[src/rtl/uk101_pkg.sv]
// Shared types and constants for the UK101 serial receive path.
package uk101_pkg;

  typedef enum logic [2:0] {IDLE, START, DATA, STOP, BREAK} rx_state_t;

  localparam int OVERSAMPLE = 16;
  localparam int MID_SAMPLE = 8;

endpackage

[src/rtl/uk101_sync_fifo.sv]
// DEPTH x 8 first-word-fall-through FIFO; head byte is visible while non-empty.
module uk101_sync_fifo #(
  parameter int DEPTH = 8
) (
  input  logic                   i_clk,
  input  logic                   i_rst,
  input  logic                   i_push,
  input  logic [7:0]             i_din,
  input  logic                   i_pop,
  output logic [7:0]             o_dout,
  output logic                   o_full,
  output logic                   o_empty,
  output logic [$clog2(DEPTH):0] o_level
);

  localparam int AW = $clog2(DEPTH);

  logic [7:0]    r_mem [DEPTH];
  logic [AW-1:0] r_wr_ptr;
  logic [AW-1:0] r_rd_ptr;
  logic [AW:0]   r_level;
  logic          w_do_pop;
  logic          w_do_push;

  assign o_full    = (r_level == (AW+1)'(DEPTH));
  assign o_empty   = (r_level == '0);
  assign o_level   = r_level;
  assign o_dout    = r_mem[r_rd_ptr];

  // A pop in the same cycle frees the slot a full-FIFO push needs.
  assign w_do_pop  = i_pop && !o_empty;
  assign w_do_push = i_push && (!o_full || w_do_pop);

  always_ff @(posedge i_clk) begin
    if (i_rst) begin
      r_wr_ptr <= '0;
      r_rd_ptr <= '0;
      r_level  <= '0;
    end else begin
      if (w_do_push) r_wr_ptr <= r_wr_ptr + 1'b1;
      if (w_do_pop)  r_rd_ptr <= r_rd_ptr + 1'b1;
      case ({w_do_push, w_do_pop})
        2'b10:   r_level <= r_level + 1'b1;
        2'b01:   r_level <= r_level - 1'b1;
        default: r_level <= r_level;
      endcase
    end
  end

  always_ff @(posedge i_clk) begin
    if (w_do_push) r_mem[r_wr_ptr] <= i_din;
  end

endmodule

[src/rtl/uk101_rx_fifo.sv]
// UK101 serial receive front end: 16x oversampled 8N1 deframer feeding a FWFT FIFO,
// with sticky framing and overrun flags for the ACIA.
module uk101_rx_fifo
  import uk101_pkg::*;
#(
  parameter int CLK_FREQ = 50_000_000,
  parameter int BAUD     = 9600,
  parameter int DEPTH    = 8
) (
  input  logic                   sys_clk,
  input  logic                   sys_rst,
  input  logic                   rx,
  output logic [7:0]             rd_data,
  output logic                   rd_valid,
  input  logic                   rd_en,
  output logic [$clog2(DEPTH):0] level,
  output logic                   framing_err,
  output logic                   overrun,
  input  logic                   err_clr
);

  localparam int DIV = CLK_FREQ / (BAUD * OVERSAMPLE);
  localparam int CW  = (DIV > 1) ? $clog2(DIV) : 1;

  logic [1:0]    r_sync;
  logic          w_rxs;
  logic [CW-1:0] r_div;
  logic          w_tick;
  rx_state_t     r_state, w_state_nx;
  logic [3:0]    r_tcnt, w_tcnt_nx;
  logic [2:0]    r_bidx, w_bidx_nx;
  logic [7:0]    r_shift, w_shift_nx;
  logic          w_push;
  logic          w_frame_evt;
  logic          w_ovr_evt;
  logic          w_full;
  logic          w_empty;
  logic          r_ferr;
  logic          r_ovr;

  always_ff @(posedge sys_clk) begin
    if (sys_rst) r_sync <= 2'b11;
    else         r_sync <= {r_sync[0], rx};
  end
  assign w_rxs = r_sync[1];

  // Free-running baud x16 divider; frames are not phase-aligned to it.
  assign w_tick = (r_div == CW'(DIV - 1));
  always_ff @(posedge sys_clk) begin
    if (sys_rst)     r_div <= '0;
    else if (w_tick) r_div <= '0;
    else             r_div <= r_div + 1'b1;
  end

  always_ff @(posedge sys_clk) begin
    if (sys_rst) begin
      r_state <= IDLE;
      r_tcnt  <= '0;
      r_bidx  <= '0;
    end else begin
      r_state <= w_state_nx;
      r_tcnt  <= w_tcnt_nx;
      r_bidx  <= w_bidx_nx;
    end
  end

  always_ff @(posedge sys_clk) begin
    r_shift <= w_shift_nx;
  end

  always_comb begin
    w_state_nx  = r_state;
    w_tcnt_nx   = r_tcnt;
    w_bidx_nx   = r_bidx;
    w_shift_nx  = r_shift;
    w_push      = 1'b0;
    w_frame_evt = 1'b0;
    if (w_tick) begin
      case (r_state)
        IDLE: begin
          if (!w_rxs) begin
            w_state_nx = START;
            w_tcnt_nx  = '0;
          end
        end
        START: begin
          if (r_tcnt == 4'(MID_SAMPLE - 1)) begin
            w_tcnt_nx  = '0;
            w_bidx_nx  = '0;
            w_state_nx = w_rxs ? IDLE : DATA;
          end else begin
            w_tcnt_nx = r_tcnt + 1'b1;
          end
        end
        DATA: begin
          if (r_tcnt == 4'(OVERSAMPLE - 1)) begin
            w_tcnt_nx  = '0;
            w_shift_nx = {w_rxs, r_shift[7:1]};
            w_bidx_nx  = r_bidx + 1'b1;
            if (r_bidx == 3'd7) w_state_nx = STOP;
          end else begin
            w_tcnt_nx = r_tcnt + 1'b1;
          end
        end
        STOP: begin
          if (r_tcnt == 4'(OVERSAMPLE - 1)) begin
            w_tcnt_nx = '0;
            if (w_rxs) begin
              w_push     = 1'b1;
              w_state_nx = IDLE;
            end else begin
              w_frame_evt = 1'b1;
              w_state_nx  = BREAK;
            end
          end else begin
            w_tcnt_nx = r_tcnt + 1'b1;
          end
        end
        BREAK: begin
          if (w_rxs) w_state_nx = IDLE;
        end
        default: w_state_nx = IDLE;
      endcase
    end
  end

  uk101_sync_fifo #(.DEPTH(DEPTH)) u_fifo (
    .i_clk   (sys_clk),
    .i_rst   (sys_rst),
    .i_push  (w_push),
    .i_din   (r_shift),
    .i_pop   (rd_en),
    .o_dout  (rd_data),
    .o_full  (w_full),
    .o_empty (w_empty),
    .o_level (level)
  );

  assign rd_valid  = !w_empty;
  assign w_ovr_evt = w_push && w_full && !(rd_en && rd_valid);

  // Set beats clear when both land in the same cycle.
  always_ff @(posedge sys_clk) begin
    if (sys_rst) begin
      r_ferr <= 1'b0;
      r_ovr  <= 1'b0;
    end else begin
      if (w_frame_evt)  r_ferr <= 1'b1;
      else if (err_clr) r_ferr <= 1'b0;
      if (w_ovr_evt)    r_ovr  <= 1'b1;
      else if (err_clr) r_ovr  <= 1'b0;
    end
  end

  assign framing_err = r_ferr;
  assign overrun     = r_ovr;

endmodule

[config.mk]
export PLATFORM = ihp-sg13g2
export DESIGN_NAME = uk101_rx_fifo
export DESIGN_NICKNAME = d
export VERILOG_FILES = /design/src/rtl/uk101_pkg.sv /design/src/rtl/uk101_sync_fifo.sv /design/src/rtl/uk101_rx_fifo.sv
export SDC_FILE = /design/constraint.sdc
export NUM_CORES = 1
export LEC_CHECK = 0
export BUFFER_PORTS_ARGS = -buffer_cell sg13g2_buf_2
export CELL_PAD_IN_SITES_DETAIL_PLACEMENT = 1
export CELL_PAD_IN_SITES_GLOBAL_PLACEMENT = 2
export CORE_AREA = 18 18 177 148
export CTS_CLUSTER_SIZE = 6
export DETAILED_ROUTE_END_ITERATION = 16
export DIE_AREA = 0 0 195 166
export HOLD_SLACK_MARGIN = 0.05
export PLACE_DENSITY_LB_ADDON = 0.1
export SLEW_MARGIN = 10
export SYNTH_ARGS = -nofsm -noshare
export SYNTH_HDL_FRONTEND = slang
export SYNTH_SLANG_ARGS = --single-unit
[constraint.sdc]
create_clock -name sys_clk -period 3.56 [get_ports sys_clk]
set_clock_uncertainty 0.05 [all_clocks]
set_input_delay 0.356 -clock sys_clk [delete_from_list [all_inputs] [get_ports sys_clk]]
set_output_delay 0.356 -clock sys_clk [all_outputs]
set_load 0.01 [all_outputs]
==> results of run 1 <==
==> cell families after synthesis <==
logic type             synth area share
AO/OA/AOI/OAI                    0.0314
flip-flops                        0.546
AND/OR/NAND/NOR                   0.125
other                          0.000749
multiplexers                      0.224
buffers and inverters            0.0520
XOR/XNOR                         0.0210
==> cell type report <==
class / count / share of cell area
clock buffers: 17 / 0.0676
clock inverters: 4 / 0.00196
inverters: 8 / 0.00393
multi-input cells: 268 / 0.351
flip-flops and latches: 108 / 0.477
tie cells: 108 / 0.0707
repair buffers: 38 / 0.0280
==> state kept, by name (all words and copies together), names as in the netlist, named ones only <==
signal,cells
r_shift,8
r_bidx,3
u_fifo.r_mem,64
framing_err,1
u_fifo.r_wr_ptr,3
r_state,3
r_div,9
u_fifo.r_rd_ptr,3
u_fifo.o_level,4
r_sync,2
r_tcnt,4
overrun,1
==> cell usage in the layout (no fill, tap or decap) <==
master      n
a21o_1      2
a21oi_1    18
a22oi_1     4
and2_1      7
and3_1      1
and4_1      3
buf_1      19
buf_16     16
buf_2      19
buf_8       1
dfrbpq_1  108
inv_1      12
mux2_1     86
mux4_1     16
nand2_1    10
nand2_2     1
nand2b_1    6
nand3_1    11
nand3b_1    8
nand4_1     5
nor2_1     31
nor2b_1     7
nor3_1      9
nor4_1      2
nor4_2      8
o21ai_1     8
or2_1       4
or3_1       3
or4_1       4
tiehi     108
xnor2_1     5
xor2_1      9
==> stage by stage <==
| step | hold slack, ns | cells | instance area (sq um) | util |
|---|---|---|---|---|
| finish | 0.179 | 551 | 11100 | 0.545 |
| CTS | 0.163 | 551 | 11100 | 0.545 |
| global placement | 0.224 | 530 | 10300 | 0.507 |
| global route | 0.172 | 551 | 11100 | 0.545 |
| floorplan | 0.216 | 534 | 10500 | - |
| detailed placement | 0.227 | 530 | 10300 | 0.507 |
==> worst max-delay path, stage by stage (launching register included) <==
cell and delay, ns:
dfrbpq_1 0.25, nand4_1 0.24, or2_1 0.23, or4_1 0.32, nor4_2 0.62, mux2_1 0.29
==> power breakdown <==
| group | internal, uW | switching (uW) |
|---|---|---|
| registers | 1680 | 24.2 |
| clock network | 675 | 340 |
| logic | 106 | 94.6 |
==> path summary, 6_finish.rpt <==
path	from	endpoint	slack (ns)	cells after the start
max	r_tcnt[3]$_SDFFE_PP0P_	u_fifo.r_mem[4][5]$_DFFE_PP_	1.44	5
min	sys_rst	u_fifo.r_wr_ptr[2]$_SDFFE_PP0P_	0.18	2
max reg2reg	r_tcnt[3]$_SDFFE_PP0P_	u_fifo.r_mem[4][5]$_DFFE_PP_	1.44	5
min reg2reg	r_sync[0]$_SDFF_PP1_	r_sync[1]$_SDFF_PP1_	0.23	1
==> layer usage <==
layer | wire, microns | part of all wire
Metal2 | 8360 | 0.54
Metal3 | 7000 | 0.45
Metal4 | 112 | 0.0072
Metal5 | 0 | 0
==> impl_results.md, run 1 <==
- N_diodes: 0
- Yosys reg bits: 108
- Post-synthesis average cell area: 22.7 sq um
- CTS tree: done
- GR peak layer: Metal2
- Die width: 195 microns
- CP Launch Type: register
- Clk slew on worst S/H paths: 0.03 ns
- Fmax: 471 MHz
- Vias in the first global route: 3702
- Violated checks: fanout limit
- Metal4 Track Usage GR: 0
- Port Buf Inserts: 19
- Largest net degree at the start of global routing: 17
- Design Power: 2920 uW
- Max-slew violations: 0
- Number of remaining DRC errors: 0
- Ys Warns: 1
- Initial drt markers: 109
- Dpl hpwl: 11.5 mm
- Count leader, synth: dfrbpq_1
- Worst path required time: 3.68 ns
- I/O pin count: 20
- Multi-input logic area: 3890 sq um
- Routed len/inst: 28.1 microns
- Well-tap cell count: 0
- Pwr/cell area: 264 nW/um^2
- Share of cells above drive strength 1: 0.0817
- Final period utilization: 0.597
- TritonCTS Buffers: 17
- Initial Util: 0.476
- Worst-margin pin slew: 0.762 ns
- MaxCap Viol Count: 0
- Post-Route WL: 15.5 mm
- Via count: 3265
- Setup Viol. Count Final: 0
- Vias/cell: 5.93
- Hold Crit Class: in -> reg
- Gr usage total: 0.0673
- Register area share after synthesis: 0.546
- Final Hold Fails: 0
- Arr. time, crit path: 2.25 ns
- Setup crit end kind: register
- Rel. slew slack: 0.696
- Cell Area, Synth: 9690 sq um
- Post-CTS Hold Fix Bufs: 0
- Count of different cell masters after synthesis: 32
- First-pass GRT wire length: 25.4 mm
- Path type of the worst setup path: reg -> reg
- ANT nets after route: 0
- Setup ws final: 1.44 ns
- TritonRoute pass-1 iters: 4
- H-tree depth: 4
- Reg area: 5290 sq um
- Min Tclk post-route: 2.12 ns
- Initial antenna violation count: 0
- Pre-CTS WS: 1.44 ns
- VDD IR-drop max: 2.25 mV
- GP Congestion: 0.445
- Final #Nets: 554
- Root Driver: buf_8
- Synth-to-Final Area Change: 14.4%
- Core box area: 20400 sq um
- Congestion Overflow GR: 0
- Synth area leaders: dfrbpq_1, mux2_1, mux4_1, nor2_1, buf_4
- Top-area cell type share of the netlist area: 0.546
- Cells after synthesis: 427
- # clock sinks: 108
- GR Util Metal2: 0.165
- Commonest cells post-synth: dfrbpq_1, mux2_1, nor2_1
- Worst-skew pair later-pin latency: 0.29 ns
- CTS max path bufs: 2
- CP max FO: 8
- Run status: finished, violations left
- Unrepaired setup endpoints after global routing: false
- Die Span Y: 166 microns
- Std cell rows: 34
- Max-fanout violation count: 1
- Setup TNS: 0 ns
- Die area: 32400 sq um
- Post-CTS Resized: 0
- Lkg Pwr: 0.596 uW
- Post-CTS setup buffers: 0
- Main synth FF type: dfrbpq_1
- Synth area leader: dfrbpq_1
- Grt Metal3 use: 0.110
- FILL cells: 1211
Power figures use the tool's default switching activity.
==> inputs of run 2 (changes only) <==
--- a/config.mk
+++ b/config.mk
@@ -5,13 +5,14 @@
 export SDC_FILE = /design/constraint.sdc
 export NUM_CORES = 1
 export LEC_CHECK = 0
+export ABC_AREA = 1
 export BUFFER_PORTS_ARGS = -buffer_cell sg13g2_buf_2
 export CELL_PAD_IN_SITES_DETAIL_PLACEMENT = 1
 export CELL_PAD_IN_SITES_GLOBAL_PLACEMENT = 2
-export CORE_AREA = 18 18 177 148
+export CORE_AREA = 18 18 188 158
 export CTS_CLUSTER_SIZE = 6
 export DETAILED_ROUTE_END_ITERATION = 16
-export DIE_AREA = 0 0 195 166
+export DIE_AREA = 0 0 206 176
 export HOLD_SLACK_MARGIN = 0.05
 export PLACE_DENSITY_LB_ADDON = 0.1
 export SLEW_MARGIN = 10
==> constraint.sdc (replaced) <==
create_clock -name sys_clk -period 2.2 [get_ports sys_clk]
set_clock_uncertainty 0.05 [all_clocks]
set_input_delay 0.22 -clock sys_clk [delete_from_list [all_inputs] [get_ports sys_clk]]
set_output_delay 0.22 -clock sys_clk [all_outputs]
set_load 0.01 [all_outputs]
==> impl_results.md, run 2 <==
- Final std cells w/o fill: 760 (was 551)
- Core box area: 23100 sq um (was 20400 sq um)
- H-tree depth: 4 (unchanged)
- Run status: finished, violations left (unchanged)
- Via count: 4150 (was 3265)
- Final Hold Fails: 0 (unchanged)
- Post-Route WL: 17.3 mm (was 15.5 mm)
- CP Launch Type: register (unchanged)
- First-pass GRT wire length: 27.9 mm (was 25.4 mm)
- Max-slew violations: 0 (unchanged)
- Slowest stage delay, CP: 0.22 ns (was 0.62 ns)
- Die width: 206 microns (was 195 microns)
- MaxCap Viol Count: 0 (unchanged)
- CP max FO: 8 (unchanged)
- Dpl hpwl: 13.5 mm (was 11.5 mm)
- Inst Count DP: 737 (was 530)
- Largest registers: u_fifo.r_mem: 64 flops, r_div: 9 flops, r_shift: 8 flops (unchanged)
- Std cell rows: 36 (was 34)
- Lkg Pwr: 0.720 uW (was 0.596 uW)
- Die area: 36300 sq um (was 32400 sq um)
- TritonCTS Buffers: 17 (unchanged)
- Worst path required time: 1.93 ns (was 3.68 ns)
- TritonRoute pass-1 iters: 4 (unchanged)
- Routed len/inst: 22.8 microns (was 28.1 microns)
- Top-area cell type share of the netlist area: 0.566 (was 0.546)
- Worst-skew pair later-pin latency: 0.30 ns (was 0.29 ns)
- Largest register FFs: 64 (unchanged)
- Setup Viol. Count Final: 0 (unchanged)
- Metal4 WL: 99 microns (was 112 microns)
- Count leader, synth: o21ai_1 (was dfrbpq_1)
- Max-fanout violation count: 1 (unchanged)
- Initial Util: 0.405 (was 0.476)
- Setup crit end kind: primary output (was register)
- Cells after synthesis: 596 (was 427)
- Compound-Gate Fraction of Synth Area: 0.161 (was 0.0314)
- Violated checks: fanout limit (unchanged)
- Synth-to-Final Area Change: 19.5% (was 14.4%)
- Number of remaining DRC errors: 0 (unchanged)
- Largest net degree at the start of global routing: 17 (unchanged)
- Synth area leaders: dfrbpq_1, o21ai_1, nand2_1, nor2_1, inv_1 (was dfrbpq_1, mux2_1, mux4_1, nor2_1, buf_4)
- Gr usage total: 0.0677 (was 0.0673)
- Clk slew on worst S/H paths: 0.03 ns (about the same)
- Post-synthesis mux area share: 0.0155 (was 0.224)
- CTS max path bufs: 2 (unchanged)
- Root Driver: buf_8 (unchanged)
- Path type of the worst setup path: reg -> out (was reg -> reg)
- Well-tap cell count: 0 (unchanged)
- Vias/cell: 5.46 (was 5.93)
- Biggest register: u_fifo.r_mem (unchanged)
- Congestion Overflow GR: 0 (unchanged)
- Share of cells above drive strength 1: 0.0645 (was 0.0817)
- Port Buf Inserts: 19 (unchanged)
- Final core utilization: 0.484 (was 0.545)
- Fmax: 545 MHz
- XOR/XNOR Fraction of Synth Area: 0.00466 (was 0.0210)
- VDD IR-drop max: 12.8 mV (was 2.25 mV)
- Rel. slew slack: 0.846 (was 0.696)
- Final #Nets: 763 (was 554)
- ANT nets after route: 0 (unchanged)
- Simple-gate share of the synthesized area: 0.189 (was 0.125)
- Count of different cell masters after synthesis: 28 (was 32)
- Commonest cells post-synth: o21ai_1, dfrbpq_1, nand2_1 (was dfrbpq_1, mux2_1, nor2_1)
- Min Tclk post-route: 1.84 ns
- Vias in the first global route: 4441 (was 3702)
- Hold Crit Class: in -> reg (unchanged)
- I/O pin count: 20 (unchanged)
- Cell Area, Synth: 9350 sq um (was 9690 sq um)
- Metal3 WL post-DR: 8.00 mm (was 7.00 mm)
- GP Congestion: 0.467 (was 0.445)
- Synth area leader: dfrbpq_1 (unchanged)
- CTS tree: done (unchanged)
- Register area share after synthesis: 0.566 (was 0.546)
- Pwr/cell area: 431 nW/um^2 (was 264 nW/um^2)
- Metal2 Wirelength: 9.20 mm (was 8.36 mm)
- Most frequent cells in the layout: o21ai_1, dfrbpq_1, tiehi (was dfrbpq_1, tiehi, mux2_1)
- Ys Warns: 1 (unchanged)
- Final period utilization: 0.834
- Main synth FF type: dfrbpq_1 (unchanged)
- Yosys reg bits: 108 (unchanged)
- Crit-path cells: inv_1 -> buf_1 -> buf_1 -> a21oi_1 -> o21ai_1 -> o21ai_1 -> mux2_1 -> buf_2 (was nand4_1 -> or2_1 -> or4_1 -> nor4_2 -> mux2_1)
- Initial antenna violation count: 0 (unchanged)
- Setup TNS: 0 ns (unchanged)
- N_diodes: 0 (unchanged)
- Die Span Y: 176 microns (was 166 microns)
- Largest family of logic cells by synthesized area: simple AND/OR/NAND/NOR gates (was multiplexers)
- Critical path's slowest cell: buf_1 (was nor4_2)
- Worst-margin pin slew: 0.387 ns (was 0.762 ns)
- Unrepaired setup endpoints after global routing: false (unchanged)
- # clock sinks: 108 (unchanged)
- Most common cell after layout, fill and taps aside: o21ai_1
- Initial drt markers: 164 (was 109)
- Arr. time, crit path: 1.57 ns (was 2.25 ns)
- Post-synthesis average cell area: 15.7 sq um (was 22.7 sq um)
[run 2: changes by cell type in the layout (fill, tap and decap cells not counted), sizes merged, moves of 11 or more]
cell	change
a21oi	+11
buf	+22
inv	+56
mux2	-78
mux4	-16
nand2	+101
nor2	+25
nor3	+14
o21ai	+127
[run 2: cells by family (layout without fill, tap and decap cells)]
family                    after synthesis  in the layout
xor gates and xnor gates                3              3
other                                   1            108
buffers and inverters                  90            147
AOI/OAI and AO/OA                     165            165
and+or+nand+nor                       221            221
muxes                                   8              8
DFF                                   108            108
[run 2: worst max-delay path, delay by kind of cell (launching register included)]
family          cells  cell delay [ns]
mux                 1             0.15
buf+inv             4             0.65
compound gates      3             0.27
flops               1             0.20
[run 2: path summary, 6_finish.rpt]
path                                        startpoint  cells after the start  slack (ns)                            to
worst max register to register  r_tcnt[1]$_SDFFE_PP0P_                      8        0.48  u_fifo.r_mem[3][3]$_DFFE_PP_
worst min register to register    r_sync[0]$_SDFF_PP1_                      1        0.22          r_sync[1]$_SDFF_PP1_
worst max-delay path                          register                      8        0.36                    rd_data[6]
worst min-delay path                           err_clr                      4        0.08      framing_err$_SDFFE_PP0P_
[run 2: final cells by class]
cell class                      instances  area (sq um)
Multi-Input combinational cell        397          3460
Timing Repair Buffer                   62           503
Sequential cell                       108          5290
Fill cell                            1616         11900
Tie cell                              108           784
Inverter                               64           354
Clock buffer                           17           749
Clock inverter                          4          21.8
[run 2: layer usage]
metal	vias up	global-route usage	share of wire
Metal5	-	0	0
Metal4	0	0	0.0057
Metal3	35	0.114	0.46
Metal2	1853	0.161	0.53
Metal1	2262	-	-
[run 2: where the power goes]
group	switching, uW	internal, uW
Combinational	249	138
Clock	554	1090
Sequential	39.9	2740
Total	842	3970
[run 2: through the flow]
stage	instance area (sq um)	hold WS, ns	setup WS, ns	total power [uW]
detailed placement	10400	0.211	0.516	3190
floorplan	10100	0.203	0.771	3060
global route	11200	0.0655	0.174	4980
global placement	10400	0.210	0.557	3170
CTS	11200	0.0634	0.307	4850
finish	11200	0.0797	0.365	4810
[run 2: repair_timing]
| action | in CTS | in global routing |
|---|---|---|
| resized for setup | 0 | 0 |
| setup buffers | 0 | 0 |
| hold endpoints to repair | 4 | 0 |
| hold buffers | 2 | 0 |
==> inputs of run 3 (changes only) <==
--- a/config.mk
+++ b/config.mk
@@ -5,14 +5,14 @@
 export SDC_FILE = /design/constraint.sdc
 export NUM_CORES = 1
 export LEC_CHECK = 0
-export ABC_AREA = 1
+export ABC_AREA = 0
 export BUFFER_PORTS_ARGS = -buffer_cell sg13g2_buf_2
 export CELL_PAD_IN_SITES_DETAIL_PLACEMENT = 1
 export CELL_PAD_IN_SITES_GLOBAL_PLACEMENT = 2
-export CORE_AREA = 18 18 188 158
+export CORE_AREA = 18 18 184 154
 export CTS_CLUSTER_SIZE = 6
 export DETAILED_ROUTE_END_ITERATION = 16
-export DIE_AREA = 0 0 206 176
+export DIE_AREA = 0 0 202 172
 export HOLD_SLACK_MARGIN = 0.05
 export PLACE_DENSITY_LB_ADDON = 0.1
 export SLEW_MARGIN = 10
==> constraint.sdc (replaced) <==
create_clock -name sys_clk -period 1.9 [get_ports sys_clk]
set_clock_uncertainty 0.05 [all_clocks]
set_input_delay 0.19 -clock sys_clk [delete_from_list [all_inputs] [get_ports sys_clk]]
set_output_delay 0.19 -clock sys_clk [all_outputs]
set_load 0.01 [all_outputs]
==> impl_results.md, run 3 (same netlist as run 1, synthesis figures left out) <==
- ANT nets after route: 0 (unchanged)
- FF-to-FF End: u_fifo.r_mem[2][1]$_DFFE_PP_ (was u_fifo.r_mem[3][3]$_DFFE_PP_)
- Well-tap cell count: 0 (unchanged)
- Reg power frac: 0.584 (was 0.577)
- # clock sinks: 108 (unchanged)
- Worst-skew pair later-pin latency: 0.30 ns (about the same)
- Hold path startpoint: err_clr (unchanged)
- Rel. slew slack: 0.874 (was 0.846)
- Max-slew violations: 0 (unchanged)
- Dpl hpwl: 11.0 mm (was 13.5 mm)
- CP top delay family: simple AND/OR/NAND/NOR gates (was buffers and inverters)
- Setup crit end kind: register (was primary output)
- Initial antenna violation count: 0 (unchanged)
- Final period utilization: 0.918
- FILL cells: 1334 (was 1616)
- Vias/cell: 5.82 (was 5.46)
- Gr usage total: 0.0630 (was 0.0677)
- Fmax: 573 MHz
- MaxCap Viol Count: 0 (unchanged)
- Post-DP Area: 10400 sq um (about the same)
- Root Driver: buf_8 (unchanged)
- Arr. time, crit path: 1.87 ns (was 1.57 ns)
- Final #Nets: 565 (was 763)
- Vias in the first global route: 3660 (was 4441)
- Port Buf Inserts: 19 (unchanged)
- CTS max path bufs: 2 (unchanged)
- CP Launch Type: register (unchanged)
- VDD IR-drop max: 8.76 mV (was 12.8 mV)
- GR peak layer: Metal2 (unchanged)
- Slowest stage delay, CP: 0.32 ns (was 0.22 ns)
- Core box area: 21900 sq um (was 23100 sq um)
- Run status: finished, violations left (unchanged)
- Grt Metal3 use: 0.104 (was 0.114)
- Sw Ratio: 0.159 (was 0.175)
- Min Tclk post-route: 1.74 ns
- Routed len/inst: 27.0 microns (was 22.8 microns)
- Final core utilization: 0.512 (was 0.484)
- Lkg Pwr: 0.683 uW (was 0.720 uW)
- CP max FO: 8 (unchanged)
- Hold Path Sink: overrun$_SDFFE_PP0P_ (was framing_err$_SDFFE_PP0P_)
- Path type of the worst setup path: reg -> reg (was reg -> out)
- Final Hold Fails: 0 (unchanged)
- Metal4 WL: 36 microns (was 99 microns)
- Synth-to-Final Area Change: 15.7% (was 19.5%)
- I/O pin count: 20 (unchanged)
- Critical path's slowest cell: or4_1 (was buf_1)
- GP Congestion: 0.445 (was 0.467)
- Biggest register: u_fifo.r_mem (unchanged)
- Largest register FFs: 64 (unchanged)
- Std cell rows: 35 (was 36)
- Combinational Power Share: 0.068 (was 0.080)
- GR Util Metal2: 0.154 (was 0.161)
- Max-fanout violation count: 1 (unchanged)
- Clock Power Share: 0.348 (was 0.343)
- Post-CTS setup buffers: 0 (unchanged)
- Reg2reg start: r_tcnt[3]$_SDFFE_PP0P_ (was r_tcnt[1]$_SDFFE_PP0P_)
- P_int: 4620 uW (was 3970 uW)
- Worst path required time: 2.03 ns (was 1.93 ns)
- Die area: 34700 sq um (was 36300 sq um)
- Pwr/cell area: 489 nW/um^2 (was 431 nW/um^2)
- Buf/Inv on CP: 1 (was 4)
- Unrepaired setup endpoints after global routing: false (unchanged)
- N_diodes: 0 (unchanged)
- NetSw: 873 uW (was 842 uW)
- Post-Route WL: 15.2 mm (was 17.3 mm)
- Initial Util: 0.442 (was 0.405)
- First-pass GRT wire length: 24.8 mm (was 27.9 mm)
- Metal2 Wirelength: 7.95 mm (was 9.20 mm)
- TritonRoute pass-1 iters: 4 (unchanged)
- Via count: 3273 (was 4150)
- Clk slew on worst S/H paths: 0.03 ns (about the same)
- Largest net degree at the start of global routing: 17 (unchanged)
- Post-route cell area: 11200 sq um (about the same)
- Setup ws final: 0.156 ns (was 0.365 ns)
- Hold Crit Class: in -> reg (unchanged)
- Die width: 202 microns (was 206 microns)
- CTS tree: done (unchanged)
- Setup Viol. Count Final: 0 (unchanged)
- Violated checks: fanout limit (unchanged)
- Crit-path cells: nand4_1 -> or2_1 -> or4_1 -> nor4_2 -> buf_2 -> mux2_1 (was inv_1 -> buf_1 -> buf_1 -> a21oi_1 -> o21ai_1 -> o21ai_1 -> mux2_1 -> buf_2)
- Pre-CTS WS: 0.175 ns (was 0.516 ns)
- Worst R2R Path Depth: 6 (was 8)
- Largest registers: u_fifo.r_mem: 64 flops, r_div: 9 flops, r_shift: 8 flops (unchanged)
- Most frequent cells in the layout: dfrbpq_1, tiehi, mux2_1 (was o21ai_1, dfrbpq_1, tiehi)
- TritonCTS Buffers: 17 (unchanged)
- Number of remaining DRC errors: 0 (unchanged)
- Die Span Y: 172 microns (was 176 microns)
- H-tree depth: 4 (unchanged)
- Congestion Overflow GR: 0 (unchanged)
- Share of cells above drive strength 1: 0.0996 (was 0.0645)
- Metal3 WL post-DR: 7.19 mm (was 8.00 mm)
- Setup TNS: 0 ns (unchanged)
- Metal4 Track Usage GR: 0 (unchanged)
- Worst-margin pin slew: 0.316 ns (was 0.387 ns)
- Initial drt markers: 126 (was 164)
- Worst reg-to-reg setup slack: 0.16 ns (was 0.48 ns)
- Hold Path Stages: 4 (unchanged)
-- run 3: worst max-delay path by stage --
stage / start / end / slack, ns / depth (start not counted)
final: r_tcnt[3]$_SDFFE_PP0P_ / u_fifo.r_mem[2][1]$_DFFE_PP_ / 0.16 / 6
after floorplan: register / rd_data[0] / 0.43 / 4
after global placement: r_tcnt[3]$_SDFFE_PP0P_ / u_fifo.r_mem[6][3]$_DFFE_PP_ / 0.20 / 5
after global routing: r_div[0]$_SDFF_PP0_ / r_shift[3]$_DFFE_PP_ / 0.02 / 5
after detailed placement: r_tcnt[3]$_SDFFE_PP0P_ / u_fifo.r_mem[2][1]$_DFFE_PP_ / 0.18 / 6
after CTS: r_tcnt[3]$_SDFFE_PP0P_ / u_fifo.r_mem[2][1]$_DFFE_PP_ / 0.15 / 6
-- run 3: final cells by class --
| type | count | area, sq um | share of cell area |
|---|---|---|---|
| flip-flops and latches | 108 | 5290 | 0.472 |
| multi-input cells | 268 | 3890 | 0.347 |
| tie cells | 108 | 784 | 0.0699 |
| clock buffers | 17 | 749 | 0.0668 |
| repair buffers | 49 | 439 | 0.0391 |
| inverters | 8 | 43.5 | 0.00388 |
| clock inverters | 4 | 21.8 | 0.00194 |
-- run 3: through the flow --
step / hold slack (ns) / std cells / power (uW)
after floorplan: 0.216 / 534 / 3500
after global placement: 0.224 / 540 / 3610
after detailed placement: 0.227 / 540 / 3610
after CTS: 0.0997 / 562 / 5540
after global routing: 0.0963 / 562 / 5670
final: 0.0973 / 562 / 5490
-- run 3: worst min-delay path, delay by kind of cell --
family / cells / cell delay (ns)
AO/OA/AOI/OAI: 1 / 0.09
buffers and inverters: 2 / 0.09
AND/OR/NAND/NOR: 1 / 0.04
-- run 3: what timing repair did --
| item | in CTS | in global routing |
|---|---|---|
| gates resized for setup | 0 | 0 |
| endpoints found under the hold margin | 1 | 0 |
| setup endpoints to repair | 0 | 0 |
| hold buffers | 1 | 0 |
-- run 3: metal layers --
metal | part of all wire | vias up
Metal5 | 0 | -
Metal4 | 0.0024 | 0
Metal3 | 0.47 | 10
Metal2 | 0.52 | 1489
Metal1 | - | 1774
-- run 3: power groups by stage --
stage	Sequential (uW)	Clock [uW]	Combinational, uW
final	3210	1910	372
after global routing	3220	2040	411
after CTS	3210	1950	376
after detailed placement	3240	0	373
after global placement	3240	0	369
after floorplan	3210	0	297
